===== src/rtl/gtxe2_rx_pkg.sv =====
// rtl/gtxe2_rx_pkg.sv - shared lane ordering, width helpers and defaults for the RX gearbox
package gtxe2_rx_pkg;

  // Lane 0 carries the first-received inner word and sits in the LSBs.
  localparam bit LANE0_IN_LSB = 1'b1;
  localparam int DEFAULT_LOG_DEPTH = 3;

  function automatic int iface_width(input int div, input int w);
    return div * w;
  endfunction

  function automatic int total_width(input int data_w, input int isk_w);
    return data_w + isk_w;
  endfunction

  function automatic int lane_lsb(input int lane, input int div, input int w);
    return LANE0_IN_LSB ? lane * w : (div - 1 - lane) * w;
  endfunction

endpackage


===== src/rtl/gtxe2_chnl_rx_gearbox_if.sv =====
// rtl/gtxe2_chnl_rx_gearbox_if.sv - inner-word input and packed-word output handshake bundle
interface gtxe2_chnl_rx_gearbox_if
  import gtxe2_rx_pkg::*;
#(
  parameter int internal_data_width = 16,
  parameter int internal_isk_width  = 2,
  parameter int div                 = 2
);

  localparam int OW  = iface_width(div, internal_data_width);
  localparam int OKW = iface_width(div, internal_isk_width);

  logic [internal_data_width-1:0] indata;
  logic [internal_isk_width-1:0]  inisk;
  logic                           in_val;
  logic                           realign;
  logic [OW-1:0]                  outdata;
  logic [OKW-1:0]                 outisk;
  logic                           out_val;
  logic                           out_ready;

  modport master (
    output indata, inisk, in_val, realign, out_ready,
    input  outdata, outisk, out_val
  );

  modport slave (
    input  indata, inisk, in_val, realign, out_ready,
    output outdata, outisk, out_val
  );

endinterface


===== src/rtl/gtxe2_chnl_rx_gearbox_fifo.sv =====
// rtl/gtxe2_chnl_rx_gearbox_fifo.sv - single-clock show-ahead FIFO with occupancy output
module gtxe2_chnl_rx_gearbox_fifo #(
  parameter int width     = 8,
  parameter int log_depth = 3
) (
  input  logic               clk,
  input  logic               rst_n,
  input  logic               push,
  input  logic [width-1:0]   push_data,
  input  logic               pop,
  output logic [width-1:0]   pop_data,
  output logic               full,
  output logic               empty,
  output logic [log_depth:0] level
);

  localparam int DEPTH = 2 ** log_depth;
  localparam logic [log_depth:0] FULL_LEVEL = DEPTH[log_depth:0];

  logic [width-1:0]   mem_q [DEPTH];
  logic [log_depth:0] wr_ptr_q, wr_ptr_d;
  logic [log_depth:0] rd_ptr_q, rd_ptr_d;
  logic               do_push;
  logic               do_pop;

  assign level   = wr_ptr_q - rd_ptr_q;
  assign full    = (level == FULL_LEVEL);
  assign empty   = (wr_ptr_q == rd_ptr_q);
  assign do_pop  = pop & ~empty;
  // A pop frees the slot in the same edge, so a full FIFO still accepts a push alongside it.
  assign do_push = push & (~full | pop);

  // Gating keeps the head at zero while empty, which also covers the post-reset value.
  assign pop_data = empty ? '0 : mem_q[rd_ptr_q[log_depth-1:0]];

  always_comb begin
    wr_ptr_d = wr_ptr_q + (log_depth+1)'(do_push);
    rd_ptr_d = rd_ptr_q + (log_depth+1)'(do_pop);
  end

  always_ff @(posedge clk or negedge rst_n) begin
    if (!rst_n) begin
      wr_ptr_q <= '0;
      rd_ptr_q <= '0;
    end else begin
      wr_ptr_q <= wr_ptr_d;
      rd_ptr_q <= rd_ptr_d;
    end
  end

  always_ff @(posedge clk) begin
    if (do_push) begin
      mem_q[wr_ptr_q[log_depth-1:0]] <= push_data;
    end
  end

endmodule


===== src/rtl/gtxe2_chnl_rx_gearbox.sv =====
// rtl/gtxe2_chnl_rx_gearbox.sv - packs inner words into div-wide words and buffers them in a FIFO
// Optional statistics counters: GTXE2_RX_GEARBOX_STATS_EN
module gtxe2_chnl_rx_gearbox
  import gtxe2_rx_pkg::*;
#(
  parameter int internal_data_width = 16,
  parameter int internal_isk_width  = 2,
  parameter int div                 = 2,
  parameter int log_depth           = DEFAULT_LOG_DEPTH,
  parameter int cnt_width           = 16
) (
  input  logic                 usrclk,
  input  logic                 reset_n,
  gtxe2_chnl_rx_gearbox_if.slave bus,
  output logic                 overflow,
  input  logic                 ovf_clear,
  output logic [log_depth:0]   level
`ifdef GTXE2_RX_GEARBOX_STATS_EN
  ,
  output logic [cnt_width-1:0] stat_words,
  output logic [cnt_width-1:0] stat_drops,
  output logic [cnt_width-1:0] stat_realigns
`endif
);

  localparam int DW  = internal_data_width;
  localparam int KW  = internal_isk_width;
  localparam int OW  = iface_width(div, DW);
  localparam int OKW = iface_width(div, KW);
  localparam int FW  = total_width(OW, OKW);
  localparam int CW  = (div > 1) ? $clog2(div) : 1;

  if (!(div == 1 || div == 2 || div == 4) || log_depth < 1 || cnt_width < 1) begin : g_param_check
    $error("gtxe2_chnl_rx_gearbox: unsupported parameter set");
  end

  logic [CW-1:0]  cnt_q, cnt_d;
  logic [OW-1:0]  bufd_q, bufd_d;
  logic [OKW-1:0] bufk_q, bufk_d;
  logic           overflow_q, overflow_d;
  logic           do_realign;
  logic           complete;
  logic           pop;
  logic           full;
  logic           empty;
  logic           drop;
  logic [FW-1:0]  fifo_head;

  assign do_realign = bus.in_val & bus.realign & (div > 1);

  always_comb begin
    cnt_d    = cnt_q;
    bufd_d   = bufd_q;
    bufk_d   = bufk_q;
    complete = 1'b0;
    if (bus.in_val) begin
      if (do_realign) begin
        bufd_d = '0;
        bufk_d = '0;
        bufd_d[lane_lsb(0, div, DW) +: DW] = bus.indata;
        bufk_d[lane_lsb(0, div, KW) +: KW] = bus.inisk;
        cnt_d  = CW'(1);
      end else begin
        for (int l = 0; l < div; l++) begin
          if (cnt_q == CW'(l)) begin
            bufd_d[lane_lsb(l, div, DW) +: DW] = bus.indata;
            bufk_d[lane_lsb(l, div, KW) +: KW] = bus.inisk;
          end
        end
        if (cnt_q == CW'(div - 1)) begin
          complete = 1'b1;
          cnt_d    = '0;
        end else begin
          cnt_d = cnt_q + CW'(1);
        end
      end
    end
  end

  assign pop  = bus.out_val & bus.out_ready;
  assign drop = complete & full & ~pop;

  // Set wins over clear so a drop in the clearing cycle is never lost.
  always_comb begin
    overflow_d = overflow_q;
    if (ovf_clear) overflow_d = 1'b0;
    if (drop)      overflow_d = 1'b1;
  end

  always_ff @(posedge usrclk or negedge reset_n) begin
    if (!reset_n) begin
      cnt_q      <= '0;
      bufd_q     <= '0;
      bufk_q     <= '0;
      overflow_q <= 1'b0;
    end else begin
      cnt_q      <= cnt_d;
      bufd_q     <= bufd_d;
      bufk_q     <= bufk_d;
      overflow_q <= overflow_d;
    end
  end

  // The completed word already includes the live input lane via bufd_d/bufk_d.
  gtxe2_chnl_rx_gearbox_fifo #(
    .width     (FW),
    .log_depth (log_depth)
  ) u_fifo (
    .clk       (usrclk),
    .rst_n     (reset_n),
    .push      (complete),
    .push_data ({bufk_d, bufd_d}),
    .pop       (pop),
    .pop_data  (fifo_head),
    .full      (full),
    .empty     (empty),
    .level     (level)
  );

  assign bus.outdata = fifo_head[OW-1:0];
  assign bus.outisk  = fifo_head[FW-1:OW];
  assign bus.out_val = ~empty;
  assign overflow    = overflow_q;

`ifdef GTXE2_RX_GEARBOX_STATS_EN
  logic [cnt_width-1:0] words_q, words_d;
  logic [cnt_width-1:0] drops_q, drops_d;
  logic [cnt_width-1:0] realigns_q, realigns_d;

  always_comb begin
    words_d    = words_q;
    drops_d    = drops_q;
    realigns_d = realigns_q;
    if (complete & ~drop & ~&words_q)              words_d    = words_q + cnt_width'(1);
    if (drop & ~&drops_q)                          drops_d    = drops_q + cnt_width'(1);
    if (bus.in_val & bus.realign & ~&realigns_q)   realigns_d = realigns_q + cnt_width'(1);
  end

  always_ff @(posedge usrclk or negedge reset_n) begin
    if (!reset_n) begin
      words_q    <= '0;
      drops_q    <= '0;
      realigns_q <= '0;
    end else begin
      words_q    <= words_d;
      drops_q    <= drops_d;
      realigns_q <= realigns_d;
    end
  end

  assign stat_words    = words_q;
  assign stat_drops    = drops_q;
  assign stat_realigns = realigns_q;
`endif

endmodule


===== src/flat_wrapper.sv =====
// flat-port wrapper written by rule: the top's interface ports become plain ports
module gtxe2_chnl_rx_gearbox_flat import gtxe2_rx_pkg::*;
#(
  parameter int internal_data_width = 16,
  parameter int internal_isk_width  = 2,
  parameter int div                 = 2,
  parameter int log_depth           = DEFAULT_LOG_DEPTH,
  parameter int cnt_width           = 16
)
  (usrclk, reset_n, overflow, ovf_clear, level, bus_indata, bus_inisk, bus_in_val, bus_realign, bus_out_ready, bus_outdata, bus_outisk, bus_out_val);
  gtxe2_chnl_rx_gearbox_if #(.internal_data_width(internal_data_width), .internal_isk_width(internal_isk_width), .div(div)) bus_i ();
  input  logic usrclk;
  input  logic reset_n;
  output logic overflow;
  input  logic ovf_clear;
  output logic [log_depth:0] level;
  input wire logic [$bits(bus_i.indata)-1:0] bus_indata;
  input wire logic [$bits(bus_i.inisk)-1:0] bus_inisk;
  input wire logic [$bits(bus_i.in_val)-1:0] bus_in_val;
  input wire logic [$bits(bus_i.realign)-1:0] bus_realign;
  input wire logic [$bits(bus_i.out_ready)-1:0] bus_out_ready;
  output wire logic [$bits(bus_i.outdata)-1:0] bus_outdata;
  output wire logic [$bits(bus_i.outisk)-1:0] bus_outisk;
  output wire logic [$bits(bus_i.out_val)-1:0] bus_out_val;
  assign bus_i.indata = bus_indata;
  assign bus_i.inisk = bus_inisk;
  assign bus_i.in_val = bus_in_val;
  assign bus_i.realign = bus_realign;
  assign bus_i.out_ready = bus_out_ready;
  assign bus_outdata = bus_i.outdata;
  assign bus_outisk = bus_i.outisk;
  assign bus_out_val = bus_i.out_val;
  gtxe2_chnl_rx_gearbox #(.internal_data_width(internal_data_width), .internal_isk_width(internal_isk_width), .div(div), .log_depth(log_depth), .cnt_width(cnt_width)) u_core (.usrclk(usrclk), .reset_n(reset_n), .bus(bus_i), .overflow(overflow), .ovf_clear(ovf_clear), .level(level));
endmodule

===== config.mk =====
export PLATFORM = ihp-sg13g2
export DESIGN_NAME = gtxe2_chnl_rx_gearbox_flat
export DESIGN_NICKNAME = d
export VERILOG_FILES = /design/src/rtl/gtxe2_rx_pkg.sv /design/src/rtl/gtxe2_chnl_rx_gearbox_if.sv /design/src/rtl/gtxe2_chnl_rx_gearbox_fifo.sv /design/src/rtl/gtxe2_chnl_rx_gearbox.sv /design/src/flat_wrapper.sv
export SDC_FILE = /design/constraint.sdc
export NUM_CORES = 1
export LEC_CHECK = 0
export BUFFER_PORTS_ARGS = -buffer_cell sg13g2_buf_2
export CAP_MARGIN = 20
export CORE_MARGIN = 18
export CORE_UTILIZATION = 55
export CTS_BUF_LIST = sg13g2_buf_16
export DETAILED_ROUTE_END_ITERATION = 10
export GPL_TIMING_DRIVEN = 1
export PLACE_DENSITY = 0.79
export SLEW_MARGIN = 25
export SYNTH_ARGS = -nofsm -noshare
export SYNTH_HDL_FRONTEND = slang
export SYNTH_SLANG_ARGS = --single-unit

===== constraint.sdc =====
create_clock -name usrclk -period 1.4 [get_ports usrclk]
set_input_delay 0.21 -clock usrclk [delete_from_list [all_inputs] [get_ports usrclk]]
set_output_delay 0.21 -clock usrclk [all_outputs]
set_load 0.02 [all_outputs]

==> summary.md <==
| Metric | Value |
|---|---|
| Hold path depth | `2` |
| Pleak | `1226 nW` |
| Post-route setup slack | `-0.2458 ns` |
| Slew @ Worst Pin | `~0.23 ns` |
| Drc violations | `0` |
| WL/cell | `between 30 and 40 um` |
| Cell Area, Synth | `28,130 um^2` |
| Total GRT Usage | `9.811%` |
| Power Total | `40.71 mW` |
| Area grow syn2layout | `31.26%` |
| Max-fanout violation count | `0` |
| Vias/cell | `around 6.0` |
| Final Hold Viols | `0` |
| Setup Viol. Count Final | `329` |
| Logic pwr share | `a little under a third` |
| Core area | `~50,000 um^2` |
| CP Class | `reg2reg` |
| H-tree depth | `3` |
| Clock Latency Late Sink | `~0.27 ns` |
| Worst setup EP type | `flop` |
| Initial drt markers | `494` |
| Port bufs | `65` |
| Syn Inst Count | `1,034` |
| Sw Ratio | `about 22%` |
| Failing checks | `setup timing` |
| Post-synthesis sequential area ratio | `58.17%` |
| Die X | `262.1 um` |
| Detailed Routing Iterations Pass 1 | `4` |
| I/O Pins | `66` |
| RSZ-0062 raised after global routing | `yes` |
| First-pass GRT wire length | `78,330 um` |
| Fill cell total of the finished layout | `1,764` |
| Switching Power | `8.985 mW` |
| Inst Count DP | `~1.5k` |
| Hold path startpoint | `ovf_clear` |
| CTS Buf Count | `51` |
| Vias in the first global route | `between 10k and 15k` |
| Crit path max fanout | `8` |
| Worst setup SP type | `flop` |
| Yosys warning count | `1` |
| Max_cap viols | `0` |
| Std cell rows | `59` |
| Pwr dens | `1103 nW/um^2` |
| Share of layout cells above drive strength 1 | `21.05%` |
| Seq pwr share | `46.7%` |
| Initial antenna violation count | `0` |
| Syn avg cell area | `roughly 27 um^2` |
| Routed Antenna Nets | `0` |
| Clock transition at the registers of the reported paths | `0.03 ns` |
| Gr ovfl total | `0` |
| Synth cell types | `26` |
| RR Startpoint | `u_core.u_fifo.rd_ptr_q[0]` |
| Most frequent cells in the layout | `dfrbpq_1 (330), mux2_1 (306), tiehi (288), buf_16 (103)` |
| Largest net degree at the start of global routing | `9` |
| Internal power | `31.73 mW` |
| Max Fclk | `607.6 MHz` |
| Minimum clock period | `1.646 ns` |
| Worst Path Required | `1.55 ns` |
| Worst r2r path cells | `13` |
| Vias | `9,463` |
| Worst Path Arrival | `1.79 ns` |
| Hold crit path type | `in2reg` |
| Final Cycle Share | `117.6%` |
| CTS max path bufs | `3` |
| Setup TNS | `-61.71 ns` |
| Worst hold endpoint | `u_core.overflow` |
| Most common cell after layout, fill and taps aside | `dfrbpq_1` |
| Root Driver | `buf_16` |
| DPL Wire Length | `~37,000 um` |
| Ant diodes | `0` |
| Reg2reg end | `u_core.u_fifo.mem_q[1][32]` |
| Routed WL | `51,970 um` |
| Non-filler instance count after layout | `around 1.6k` |
| Flop-to-flop setup slack | `-0.25 ns` |
| Num tapcells | `0` |
| Clock share of power | `21.7%` |
| Die footprint | `between 60,000 and 70,000 um^2` |
| Synth Flop Type | `dfrbpq_1` |
| Routability-driven placement congestion ratio | `0.4775` |
| Max Clock Skew | `0.004838 ns` |
| Chip height | `262.1 um` |
| Final max-slew violation count | `0` |
| Peak VDD IR | `9009 uV` |
| Status | `complete, but fails checks` |
| Starting Density | `55.90%` |
| Relative slew margins | `about nine tenths` |
| Nets@finish | `1,596` |
| Clk sinks | `between 300 and 400` |
| Yosys reg bits | `between 300 and 400` |
| CTS tree | `built` |
[Yosys cell counts (3+ instances only)]
library cell / n / area [um^2]
dfrbpq_1: 334 / 16360
a21oi_1: 55 / 499.0
buf_2: 6 / 54.43
buf_8: 31 / 731.2
xnor2_1: 11 / 159.7
mux4_1: 72 / 2743
nor2_1: 39 / 283.0
mux2_1: 306 / 5552
nand2b_1: 6 / 54.43
nand3_1: 5 / 45.36
nand2_1: 39 / 283.0
nand4_1: 9 / 97.98
xor2_1: 3 / 43.55
o21ai_1: 3 / 27.22
buf_16: 6 / 272.2
inv_1: 5 / 27.22
buf_1: 49 / 355.6
and2_1: 4 / 36.29
nor2b_1: 42 / 381.0
[routing by layer]
| metal | global-route usage (%) | routed length, um | vias up | share of wire [%] |
|---|---|---|---|---|
| Metal3 | 14.40 | 20720 | 148 | 40 |
| Metal2 | 25.98 | 30310 | 4452 | 58 |
| Metal4 | 0.1196 | 940 | 0 | 1.8 |
| Metal1 | - | - | 4863 | - |
| Metal5 | 0 | 0 | - | 0 |
[worst max-delay path by stage]
stage,start,to,slack [ns],depth (start not counted)
global placement,u_core.u_fifo.rd_ptr_q[0],u_core.u_fifo.mem_q[1][27],-0.22,10
floorplan,u_core.u_fifo.wr_ptr_q[0],u_core.u_fifo.mem_q[1][21],-0.03,10
global route,u_core.u_fifo.rd_ptr_q[0],u_core.u_fifo.mem_q[1][19],-0.32,13
CTS,u_core.u_fifo.rd_ptr_q[0],bus_outdata[25],-0.19,9
finish,u_core.u_fifo.rd_ptr_q[0],u_core.u_fifo.mem_q[1][32],-0.25,13
detailed placement,u_core.u_fifo.rd_ptr_q[0],u_core.u_fifo.mem_q[1][21],-0.27,9
[final cells by class]
type / instances / area (um^2) / area share [%]
inverter: 5 / 39.92 / 0.1081
multi-input combinational: 600 / 10480 / 28.38
clock buffer: 57 / 2586 / 7.003
tie: 288 / 2090 / 5.661
sequential: 334 / 16370 / 44.34
timing repair buffer: 292 / 5349 / 14.49
clock inverter: 1 / 7.258 / 0.01966
[worst max-delay path, cell delays in order, from the launching register on]
cell      delay, ns
dfrbpq_2       0.21
buf_2          0.09
xor2_1         0.11
nand2b_1       0.12
buf_1          0.09
a21oi_2        0.06
nand4_1        0.10
buf_2          0.12
buf_8          0.08
nand4_1        0.05
buf_4          0.14
buf_16         0.10
buf_16         0.08
mux2_1         0.16
[cell families (layout without fill, tap and decap cells)]
family	count (synthesis)	count (layout)	share of synthesized area (%)
buffers and inverters	99	355	5.225
other	1	288	0.02580
flip-flops	334	334	58.17
AO/OA/AOI/OAI	61	61	2.019
multiplexers	378	378	29.49
XOR/XNOR	14	14	0.7225
AND/OR/NAND/NOR	147	147	4.341
[power groups by stage]
stage	Clock [mW]	Combinational (mW)	Sequential (mW)
detailed placement	0	10.2	19.1
global placement	0	10.0	18.9
CTS	8.84	12.3	19.0
floorplan	0	7.84	18.5
finish	8.83	12.9	19.0
global route	9.20	13.7	19.2
[timing repair]
item,in CTS,in global routing
setup endpoints to repair,326,337
setup buffers,27,12
pin swaps,15,13
gates resized for setup,177,43
hold buffers,0,0
[sequential cells by signal (all words and copies together) (netlist names)]
| name | count |
|---|---|
| u_core.u_fifo.mem_q | 288 |
| u_core.bufd_q | 32 |
| u_core.bufk_q | 4 |
| u_core.u_fifo.rd_ptr_q | 4 |
| u_core.u_fifo.wr_ptr_q | 4 |
| u_core.cnt_q | 1 |
| u_core.overflow | 1 |
[metrics by stage]
| stage | hold WS [ns] | setup slack (ns) | area (um^2) | utilization (%) |
|---|---|---|---|---|
| after floorplan | 0.2680 | -0.02920 | 30540 | - |
| after CTS | 0.05034 | -0.1938 | 36410 | 72.37 |
| after global routing | 0.05496 | -0.3195 | 36920 | 73.38 |
| after detailed placement | 0.2897 | -0.2669 | 32050 | 63.70 |
| after global placement | 0.2826 | -0.2155 | 32050 | 63.70 |
| final | 0.08427 | -0.2458 | 36920 | 73.38 |
(Power assumes the default switching activity.)
